==> src/rtl/strip_occupancy_tracker_pkg.sv <==
// Shared constants and FSM encoding for the strip occupancy tracker.
// Pure declarations: no latency, no handshake.
// Backpressure: n/a.
package strip_occupancy_tracker_pkg;

    localparam int STRIP_WIDTH = 128;
    localparam int OCC_W       = 8;
    localparam int PROG_W      = 5;

    typedef enum logic [1:0] {
        IDLE  = 2'd0,
        SCAN  = 2'd1,
        CHECK = 2'd2,
        RESP  = 2'd3
    } state_t;

endpackage

==> src/rtl/strip_occupancy_tracker_if.sv <==
// Request, strike-detector and response signals of the strip occupancy tracker.
// Wires only: no latency.
// Backpressure: req_valid/req_ready, the source holds the request until req_ready.
interface strip_occupancy_tracker_if #(
    parameter int IDX_W = 4
);
    import strip_occupancy_tracker_pkg::*;

    logic              clear;
    logic              req_valid;
    logic              req_ready;
    logic [PROG_W-1:0] width_in;
    logic [OCC_W-1:0]  min_occupied_strip_width;
    logic [PROG_W-1:0] det_width;
    logic              strike_flag;
    logic [OCC_W-1:0]  new_occupied_strip_width;
    logic              resp_valid;
    logic [IDX_W-1:0]  resp_strip_idx;
    logic [OCC_W-1:0]  resp_x;
    logic              resp_strike;

    modport slave (
        input  clear, req_valid, width_in, strike_flag, new_occupied_strip_width,
        output req_ready, min_occupied_strip_width, det_width,
               resp_valid, resp_strip_idx, resp_x, resp_strike
    );

    modport master (
        output clear, req_valid, width_in, strike_flag, new_occupied_strip_width,
        input  req_ready, min_occupied_strip_width, det_width,
               resp_valid, resp_strip_idx, resp_x, resp_strike
    );

endinterface

==> src/rtl/strip_occupancy_tracker_strip_min_scanner.sv <==
// Sequential search for the least-occupied strip, lowest index wins ties.
// Latency: NUM_STRIPS-1 cycles after start, done high in the last compare cycle.
// Backpressure: none; start is only issued while idle.
module strip_min_scanner #(
    parameter int NUM_STRIPS = 16,
    parameter int IDX_W      = 4
) (
    input  logic                                           clk,
    input  logic                                           rst_n,
    input  logic                                           start,
    output logic                                           done,
    output logic [IDX_W-1:0]                               rd_idx,
    input  logic [strip_occupancy_tracker_pkg::OCC_W-1:0]  rd_dat,
    output logic [IDX_W-1:0]                               best_idx,
    output logic [strip_occupancy_tracker_pkg::OCC_W-1:0]  best_w
);
    import strip_occupancy_tracker_pkg::*;

    localparam logic [IDX_W-1:0] LAST_IDX = IDX_W'(NUM_STRIPS - 1);

    logic             busy;
    logic [IDX_W-1:0] scan_idx;

    // While idle the read port points at strip 0 so start can seed best_w.
    assign rd_idx = busy ? scan_idx : '0;
    assign done   = busy && (scan_idx == LAST_IDX);

    always_ff @(posedge clk or negedge rst_n) begin
        if (!rst_n) begin
            busy     <= 1'b0;
            scan_idx <= '0;
            best_idx <= '0;
            best_w   <= '0;
        end else if (start) begin
            busy     <= 1'b1;
            scan_idx <= IDX_W'(1);
            best_idx <= '0;
            best_w   <= rd_dat;
        end else if (busy) begin
            if (rd_dat < best_w) begin
                best_idx <= scan_idx;
                best_w   <= rd_dat;
            end
            if (done) begin
                busy <= 1'b0;
            end else begin
                scan_idx <= scan_idx + IDX_W'(1);
            end
        end
    end

endmodule

==> src/rtl/strip_occupancy_tracker.sv <==
// Tracks per-strip occupancy and places one request at a time on the least-occupied strip.
// Latency: NUM_STRIPS+1 cycles from accept to resp_valid; one request per NUM_STRIPS+2 cycles.
// Backpressure: req_ready only in IDLE. Optional STRIKE_COUNT_EN adds strike_count/strike_any.
module strip_occupancy_tracker #(
    parameter int NUM_STRIPS  = 16,
    parameter int IDX_W       = 4,
    parameter int STRIP_WIDTH = strip_occupancy_tracker_pkg::STRIP_WIDTH
) (
    input  logic                     clk,
    input  logic                     rst_n,
    strip_occupancy_tracker_if.slave bus
`ifdef STRIKE_COUNT_EN
    ,
    output logic [7:0]               strike_count,
    output logic                     strike_any
`endif
);
    import strip_occupancy_tracker_pkg::*;

    localparam logic [OCC_W:0] STRIP_LIMIT = (OCC_W + 1)'(STRIP_WIDTH);

    state_t            state;
    state_t            state_nxt;
    logic              scan_start;
    logic              scan_done;
    logic              accept_clear;
    logic              commit;
    logic [IDX_W-1:0]  rd_idx;
    logic [IDX_W-1:0]  best_idx;
    logic [OCC_W-1:0]  best_w;
    logic [OCC_W-1:0]  occ [NUM_STRIPS];
    logic [PROG_W-1:0] det_width_q;
    logic              resp_valid_q;
    logic [IDX_W-1:0]  resp_idx_q;
    logic [OCC_W-1:0]  resp_x_q;
    logic              resp_strike_q;

    strip_min_scanner #(
        .NUM_STRIPS (NUM_STRIPS),
        .IDX_W      (IDX_W)
    ) u_scanner (
        .clk      (clk),
        .rst_n    (rst_n),
        .start    (scan_start),
        .done     (scan_done),
        .rd_idx   (rd_idx),
        .rd_dat   (occ[rd_idx]),
        .best_idx (best_idx),
        .best_w   (best_w)
    );

    always_ff @(posedge clk or negedge rst_n) begin
        if (!rst_n) begin
            state <= IDLE;
        end else begin
            state <= state_nxt;
        end
    end

    // clear wins over a simultaneous request; the request stays pending at the source.
    always_comb begin
        state_nxt  = state;
        scan_start = 1'b0;
        case (state)
            IDLE: begin
                if (bus.req_valid && !bus.clear) begin
                    scan_start = 1'b1;
                    state_nxt  = SCAN;
                end
            end
            SCAN: begin
                if (scan_done) begin
                    state_nxt = CHECK;
                end
            end
            CHECK:   state_nxt = RESP;
            RESP:    state_nxt = IDLE;
            default: state_nxt = IDLE;
        endcase
    end

    assign accept_clear = (state == IDLE) && bus.clear;
    assign commit       = (state == CHECK) && !bus.strike_flag;

    always_ff @(posedge clk or negedge rst_n) begin
        if (!rst_n) begin
            for (int i = 0; i < NUM_STRIPS; i++) begin
                occ[i] <= '0;
            end
        end else if (accept_clear) begin
            for (int i = 0; i < NUM_STRIPS; i++) begin
                occ[i] <= '0;
            end
        end else if (commit) begin
            occ[best_idx] <= bus.new_occupied_strip_width;
        end
    end

    always_ff @(posedge clk or negedge rst_n) begin
        if (!rst_n) begin
            det_width_q   <= '0;
            resp_valid_q  <= 1'b0;
            resp_idx_q    <= '0;
            resp_x_q      <= '0;
            resp_strike_q <= 1'b0;
        end else begin
            resp_valid_q <= (state == CHECK);
            if (scan_start) begin
                det_width_q <= bus.width_in;
            end
            if (state == CHECK) begin
                resp_idx_q    <= best_idx;
                resp_x_q      <= best_w;
                resp_strike_q <= bus.strike_flag;
            end
        end
    end

    // Gating with rst_n keeps req_ready low while reset is held even though state reads IDLE.
    assign bus.req_ready                = rst_n && (state == IDLE);
    assign bus.min_occupied_strip_width = best_w;
    assign bus.det_width                = det_width_q;
    assign bus.resp_valid               = resp_valid_q;
    assign bus.resp_strip_idx           = resp_idx_q;
    assign bus.resp_x                   = resp_x_q;
    assign bus.resp_strike              = resp_strike_q;

`ifdef STRIKE_COUNT_EN
    always_ff @(posedge clk or negedge rst_n) begin
        if (!rst_n) begin
            strike_count <= '0;
        end else if (accept_clear) begin
            strike_count <= '0;
        end else if ((state == CHECK) && bus.strike_flag && (strike_count != 8'hFF)) begin
            strike_count <= strike_count + 8'd1;
        end
    end

    assign strike_any = (strike_count != 8'd0);
`endif

    commit_within_strip: assert property (@(posedge clk) disable iff (!rst_n)
        commit |-> ({1'b0, bus.new_occupied_strip_width} <= STRIP_LIMIT));

endmodule

==> src/flat_wrapper.sv <==
// flat-port wrapper written by rule: the top's interface ports become plain ports
module strip_occupancy_tracker_flat import strip_occupancy_tracker_pkg::*;
#(
    parameter int NUM_STRIPS  = 16,
    parameter int IDX_W       = 4,
    parameter int STRIP_WIDTH = strip_occupancy_tracker_pkg::STRIP_WIDTH
)
  (clk, rst_n, bus_clear, bus_req_valid, bus_width_in, bus_strike_flag, bus_new_occupied_strip_width, bus_req_ready, bus_min_occupied_strip_width, bus_det_width, bus_resp_valid, bus_resp_strip_idx, bus_resp_x, bus_resp_strike);
  strip_occupancy_tracker_if #(.IDX_W(IDX_W)) bus_i ();
  input  logic clk;
  input  logic rst_n;
  input wire logic [$bits(bus_i.clear)-1:0] bus_clear;
  input wire logic [$bits(bus_i.req_valid)-1:0] bus_req_valid;
  input wire logic [$bits(bus_i.width_in)-1:0] bus_width_in;
  input wire logic [$bits(bus_i.strike_flag)-1:0] bus_strike_flag;
  input wire logic [$bits(bus_i.new_occupied_strip_width)-1:0] bus_new_occupied_strip_width;
  output wire logic [$bits(bus_i.req_ready)-1:0] bus_req_ready;
  output wire logic [$bits(bus_i.min_occupied_strip_width)-1:0] bus_min_occupied_strip_width;
  output wire logic [$bits(bus_i.det_width)-1:0] bus_det_width;
  output wire logic [$bits(bus_i.resp_valid)-1:0] bus_resp_valid;
  output wire logic [$bits(bus_i.resp_strip_idx)-1:0] bus_resp_strip_idx;
  output wire logic [$bits(bus_i.resp_x)-1:0] bus_resp_x;
  output wire logic [$bits(bus_i.resp_strike)-1:0] bus_resp_strike;
  assign bus_i.clear = bus_clear;
  assign bus_i.req_valid = bus_req_valid;
  assign bus_i.width_in = bus_width_in;
  assign bus_i.strike_flag = bus_strike_flag;
  assign bus_i.new_occupied_strip_width = bus_new_occupied_strip_width;
  assign bus_req_ready = bus_i.req_ready;
  assign bus_min_occupied_strip_width = bus_i.min_occupied_strip_width;
  assign bus_det_width = bus_i.det_width;
  assign bus_resp_valid = bus_i.resp_valid;
  assign bus_resp_strip_idx = bus_i.resp_strip_idx;
  assign bus_resp_x = bus_i.resp_x;
  assign bus_resp_strike = bus_i.resp_strike;
  strip_occupancy_tracker #(.NUM_STRIPS(NUM_STRIPS), .IDX_W(IDX_W), .STRIP_WIDTH(STRIP_WIDTH)) u_core (.clk(clk), .rst_n(rst_n), .bus(bus_i));
endmodule
==> config.mk <==
export PLATFORM = asap7
export DESIGN_NAME = strip_occupancy_tracker_flat
export DESIGN_NICKNAME = d
export VERILOG_FILES = /design/src/rtl/strip_occupancy_tracker_pkg.sv /design/src/rtl/strip_occupancy_tracker_if.sv /design/src/rtl/strip_occupancy_tracker_strip_min_scanner.sv /design/src/rtl/strip_occupancy_tracker.sv /design/src/flat_wrapper.sv
export SDC_FILE = /design/constraint.sdc
export NUM_CORES = 1
export LEC_CHECK = 0
export ABC_AREA = 1
export BUFFER_PORTS_ARGS = -buffer_cell BUFx3_ASAP7_75t_R
export CAP_MARGIN = 5
export CORE_UTILIZATION = 56
export CORNER = WC
export CTS_CLUSTER_DIAMETER = 30
export DETAILED_ROUTE_END_ITERATION = 8
export MAX_ROUTING_LAYER = M5
export PLACE_DENSITY = 0.78
export SYNTH_ARGS = -nofsm -noshare
export SYNTH_HDL_FRONTEND = slang
export SYNTH_SLANG_ARGS = --single-unit
==> constraint.sdc <==
# times in ps, capacitances in fF
create_clock -name clk -period 637 [get_ports clk]
set_clock_uncertainty 10 [all_clocks]
set_input_delay 63.7 -clock clk [delete_from_list [all_inputs] [get_ports clk]]
set_output_delay 63.7 -clock clk [all_outputs]
set_load 0.5 [all_outputs]
==> results of run 1 <==
worst min-delay path: cells and delay by family:
family	cells	cell delay [ps]
AO/OA/AOI/OAI	1	30
buffers and inverters	3	73
synth_stat cells (all sizes together):
library cell,instances
AO32,16
NAND2,126
INV,217
AO21,36
NOR2,84
OAI21,81
DFFASRHQN,166
NOR3,8
AOI221,1
TIEHI,1
OR3,1
AND4,6
BUF,82
AOI21,66
AOI211,3
AND3,11
AND2,35
AO22,113
OA21,18
NAND3,9
AND5,4
logic make-up after synthesis:
group,Yosys count,synth area share [%]
compound gates,334,27.0
buf+inv,299,11.7
flops,166,43.0
simple gates,284,18.3
other cells,1,0.0299
where the power goes:
part / internal (mW) / switching [mW] / leakage (nW) / total, mW
clock: 0.107 / 0.103 / 101 / 0.210
combinational: 0.326 / 0.484 / 1150 / 0.811
sequential: 0.197 / 0.0327 / 314 / 0.230
total: 0.629 / 0.620 / 1560 / 1.25
worst paths after layout:
path | to | slack [ps] | cells after the start
worst max-delay path | u_core.u_scanner.best_w[5] | 8 | 16
worst min-delay path | u_core.bus.det_width[1] | 4 | 4
worst max register to register | u_core.u_scanner.best_w[5] | 8 | 16
worst min register to register | u_core.u_scanner.best_w[1] | 73 | 1
max in group asynchronous | u_core.occ[112] | 503 | 4
min in group asynchronous | u_core.occ[42] | 5 | 4
metrics by stage:
| stage | total power, mW | setup WS [ps] |
|---|---|---|
| 2_1_floorplan | 0.835 | 1.45 |
| 3_3_place_gp | 0.968 | -1.51 |
| 3_5_place_dp | 0.976 | -5.96 |
| 4_1_cts | 1.20 | 3.64 |
| 5_1_grt | 1.29 | -8.92 |
| 6_report | 1.25 | 8.20 |
registers in the layout, summed over array words and instances (netlist names):
name                       cells
u_core.bus.resp_strike         1
u_core.bus.resp_strip_idx      4
u_core.u_scanner.best_idx      4
u_core.occ                   128
u_core.u_scanner.best_w        8
u_core.bus.det_width           5
u_core.bus.resp_x              8
u_core.bus.resp_valid          1
u_core.state                   2
u_core.u_scanner.scan_idx      4
u_core.u_scanner.busy          1
cell type report:
type | instances | area [um^2] | area share [%]
inverter | 217 | 9.59 | 5.66
clock inverter | 13 | 1.76 | 1.04
tie | 166 | 7.26 | 4.28
multi-input combinational | 619 | 66.9 | 39.5
tap | 118 | 3.44 | 2.03
clock buffer | 19 | 3.75 | 2.21
timing repair buffer | 141 | 13.8 | 8.16
sequential | 166 | 62.9 | 37.1
timing repair:
action / 4_1_cts / 5_1_grt
setup endpoints to repair: 9 / 12
hold buffers: 15 / 0
cloned: 2 / 3
endpoints found under the hold margin: 45 / 0
setup buffers: 2 / 15
pin swaps: 1 / 28
metal layers:
layer / vias to the layer above / wire length [um] / GRT usage (%)
M1: 3824 / - / -
M2: 5797 / 1190 / 30.3
M3: 762 / 1680 / 25.2
M4: 57 / 384 / 2.58
M5: 0 / 48 / 1.84
M6: 0 / 0 / -
M7: - / 0 / -
==> results.json, run 1 <==
{
  "drt_wl_total_mm": 3.30,
  "hold_ws_ps": 4.43,
  "detail_route.vias_per_cell": 7.16,
  "final_area_um2": 169,
  "slew_viol_final": 0,
  "antennaDiodeCount": 0,
  "cp.required_ps": 716,
  "postPlaceCellArea_um2": 159,
  "dr_total_vias": 10440,
  "cp_top_family": "buffers and inverters",
  "nFillCells": 1352,
  "yosysWarnings": 1,
  "min-delay-start": "bus_width_in[1]",
  "status": "finished, final reports clean",
  "irDropWorstVdd_uv": 5100,
  "drt_iter0_drc": 333,
  "synth-seq-cells": 166,
  "place_congestion": 0.688,
  "hold_class": "in2reg",
  "dp_hpwl_mm": 2.34,
  "root_buffer": "BUFx4",
  "synth-seq-area-share_pct": 43.0,
  "place_inst": 1390,
  "synth_top_area_share_pct": 43.0,
  "crit_start": "u_core.u_scanner.busy",
  "path_cells": "BUFx6f > BUFx6f > NOR2x2 > INVx2 > BUFx2 > AOI21x1 > AOI21x1 > NAND2x2 > NAND2x1 > AND2x2 > AOI21x1 > OAI21x1 > AOI21x1 > BUFx6f > OAI21x1 > OAI21x1",
  "cpPeakStageDelay_ps": 100,
  "syn2layout_area_growth_pct": 15.7,
  "fmaxAchievable_mhz": 1590,
  "ant_nets": 0,
  "clk_latency_ps": 129,
  "drc": 0,
  "p_leak_nw": 1560,
  "fin_cells": 1459,
  "synth_area_per_cell_um2": 0.135,
  "cts_buffer_depth": 2,
  "maxSlewHeadroom_pct": 35.8,
  "cts_tree": "done",
  "critPathBufInv": 5,
  "layout_min_cycle_time_ps": 629,
  "grt_pass1_vias": 9144,
  "cts_sinks": 166,
  "die_h_um": 18.2,
  "wl_per_cell_um": 2.26,
  "setup_tns_ps": 0,
  "yosysTopAreaCell": "DFFASRHQNx1",
  "crit_path_start_kind": "flip-flop",
  "rows": 59,
  "syn_area_um2": 146,
  "syn_inst": 1084,
  "crit_top_cell": "AOI21x1",
  "grt_max_degree": 66,
  "mostFrequentLayoutCell": "INVx1",
  "layout_common_cells": "INVx1, DFFASRHQNx1, TIEHIx1",
  "crit_fanout": 7,
  "path_clk_slew_ps": 27,
  "grt_overflow": 0,
  "coreArea_um2": 256,
  "slowest_stage": "DFFASRHQNx1",
  "powerDensity_nw_per_um2": 7380,
  "tightest_slew_ps": 205,
  "dieArea_um2": 330,
  "worstReg2RegStart": "u_core.u_scanner.busy",
  "critPathArrivalTime_ps": 708,
  "setup_viol": 0,
  "ctsHtreeMaxLevel": 4,
  "nets": 1346,
  "io_buffers": 45,
  "finish.utilization_pct": 66.1,
  "final_layout_size_suffix_gt1_share_pct": 18.3,
  "dieWidth_um": 18.2,
  "firstDrtPassIters": 4,
  "yosysUniqueCellTypes": 31,
  "start_util_pct": 57.1,
  "crit_type": "reg2reg",
  "max-cap-violations": 0,
  "timing.final.crit_share_pct": 98.7,
  "ios": 46,
  "numCtsBuffers": 17,
  "synth.area.top_cells": "DFFASRHQNx1, AO22x1, NAND2x1",
  "worstSetupEndpointType": "flip-flop",
  "grt_pass1_wl_mm": 5.03,
  "rsz0062_at_grt": "yes",
  "finalHoldViolCount": 0,
  "grt_usage_pct": 15.9
}
Note: power is estimated with default switching activity, not from simulation.
==> run 2, diff against run 1 <==
--- a/config.mk
+++ b/config.mk
@@ -7,9 +7,10 @@
 export LEC_CHECK = 0
 export ABC_AREA = 1
 export BUFFER_PORTS_ARGS = -buffer_cell BUFx3_ASAP7_75t_R
-export CAP_MARGIN = 5
+export CAP_MARGIN = 40
 export CORE_UTILIZATION = 56
 export CORNER = WC
+export CTS_BUF_LIST = BUFx4_ASAP7_75t_R BUFx8_ASAP7_75t_R BUFx16f_ASAP7_75t_R
 export CTS_CLUSTER_DIAMETER = 30
 export DETAILED_ROUTE_END_ITERATION = 8
 export MAX_ROUTING_LAYER = M5
==> run 2 against run 1 <==
Compared with the run above:
- the flow now finishes with violations (negative setup slack)
- clock-buffer cell count shrank 1
- first-iteration DRC count shrank 12%
- worst setup slack lost 19 ps
- critical path type unchanged
==> results.json, run 2 (synthesis results as in run 1) <==
{
  "ant_nets": 0,
  "irDropWorstVdd_uv": 6000,
  "path_cells": "BUFx6f > BUFx6f > NOR2x2 > BUFx4 > OAI21x1 > OAI21x1 > NOR2x1 > OAI21x1 > NAND2x1 > NAND2x1 > NOR2x1 > AOI21x1 > BUFx6f > OAI21x1 > OAI21x1",
  "rows": 59,
  "postPlaceCellArea_um2": 159,
  "mostFrequentLayoutCell": "INVx1",
  "firstDrtPassIters": 4,
  "grt_pass1_vias": 9340,
  "slew_viol_final": 0,
  "ios": 46,
  "cp.required_ps": 745,
  "cts_tree": "done",
  "grt_pass1_wl_mm": 5.14,
  "status": "complete, but fails checks",
  "fin_cells": 1477,
  "finalHoldViolCount": 0,
  "die_h_um": 18.2,
  "nFillCells": 1292,
  "final_layout_size_suffix_gt1_share_pct": 19.7,
  "drt_wl_total_mm": 3.40,
  "drt_iter0_drc": 292,
  "wl_m2_mm": 1.19,
  "root_buffer": "BUFx4",
  "rsz0062_at_grt": "yes",
  "place_congestion": 0.688,
  "dieWidth_um": 18.2,
  "setup_tns_ps": -63.1,
  "tightest_slew_ps": 207,
  "grt_usage_pct": 16.3,
  "powerDensity_nw_per_um2": 7760,
  "syn2layout_area_growth_pct": 18.4,
  "setup_viol": 9,
  "finish.utilization_pct": 67.6,
  "crit_top_cell": "OAI21x1",
  "p_leak_nw": 1650,
  "cts_buffer_depth": 2,
  "dp_hpwl_mm": 2.34,
  "final_area_um2": 173,
  "nets": 1364,
  "crit_path_start_kind": "flip-flop",
  "timing.final.crit_share_pct": 102,
  "start_util_pct": 57.1,
  "wl_m3_mm": 1.73,
  "slowest_stage": "DFFASRHQNx1",
  "coreArea_um2": 256,
  "antennaDiodeCount": 0,
  "max-cap-violations": 0,
  "detail_route.vias_per_cell": 7.24,
  "crit_fanout": 10,
  "place_inst": 1390,
  "hold_class": "in2async",
  "dieArea_um2": 330,
  "wl_per_cell_um": 2.30,
  "clk_latency_ps": 167,
  "cpPeakStageDelay_ps": 99,
  "largest_reg_flops": 128,
  "dr_total_vias": 10700,
  "cts_sinks": 166,
  "regMostFlops": "u_core.occ",
  "numCtsBuffers": 17,
  "setup_ws_ps": -10.6,
  "ctsHtreeMaxLevel": 4,
  "io_buffers": 45,
  "crit_type": "reg2reg",
  "fmaxAchievable_mhz": 1540,
  "layout_min_cycle_time_ps": 648,
  "maxSlewHeadroom_pct": 35.2,
  "wl_m4_um": 413,
  "grt_max_degree": 66,
  "violations": "negative setup slack",
  "critPathArrivalTime_ps": 756,
  "rr_worst_depth": 15,
  "seq_area_um2": 62.9,
  "worstSetupEndpointType": "flip-flop",
  "layout_common_cells": "INVx1, DFFASRHQNx1, TIEHIx1",
  "grt_overflow": 0,
  "multi_input_area_um2": 67.0,
  "path_clk_slew_ps": 25,
  "drc": 0
}
[run 2: cell count changes in the layout (fill, tap and decap cells not counted), moves of 2 or more]
cell,before,now
BUFx10,18,0
NAND2x2,6,8
BUFx3,52,54
BUFx12f,5,9
BUFx16f,0,16
NAND2x1,120,118
BUFx2,57,71
[run 2: cell type report]
type | instances | share of cell area [%]
multi-input cells | 618 | 38.7
repair buffers | 160 | 9.14
flip-flops and latches | 166 | 36.3
well taps | 118 | 1.99
inverters | 217 | 5.55
tie cells | 166 | 4.19
clock buffers | 18 | 3.12
clock inverters | 14 | 1.05
[run 2: power by group]
part,switching (mW),total (mW),internal [mW]
logic,0.494,0.842,0.346
clock network,0.113,0.273,0.160
registers,0.0325,0.230,0.197
total,0.639,1.34,0.703
[run 2: routing by layer]
metal,global-route usage (%),vias up,part of all wire [%]
M1,-,3858,-
M2,30.7,5957,35
M3,25.7,822,51
M4,2.86,63,12
M5,2.08,0,1.8
M6,-,0,0
M7,-,-,0
[run 2: worst paths after layout]
check | start | to | slack, ps
hold / removal | rst_n | u_core.occ[42] | 14
setup reg to reg | u_core.u_scanner.busy | u_core.u_scanner.best_w[3] | -11
setup / recovery | u_core.u_scanner.busy | u_core.u_scanner.best_w[3] | -11
min in group clk | bus_clear | u_core.state[0] | 14
hold reg to reg | u_core.u_scanner.best_w[1] | u_core.u_scanner.best_w[1] | 73
max in group asynchronous | rst_n | u_core.occ[112] | 508
[run 2: what timing repair did]
item	4_1_cts	5_1_grt
setup endpoints to repair	9	12
cloned	1	6
hold endpoints to repair	45	0
pin swaps	7	15
hold buffers	29	0
setup buffers	6	14
[run 2: stage by stage]
stage	power (mW)	hold WS (ps)	worst slack (ps)
2_1_floorplan	0.835	25.5	1.45
3_3_place_gp	0.968	72.0	-1.51
3_5_place_dp	0.976	71.9	-5.96
4_1_cts	1.29	11.1	-0.362
5_1_grt	1.39	11.0	-24.2
6_report	1.34	13.6	-10.6
[run 2: critical path: cells and delay by family (launching register included)]
family / cells / cell delay, ps
AOI/OAI and AO/OA: 6 / 153
buffers and inverters: 4 / 185
DFF: 1 / 99
and+or+nand+nor: 5 / 147
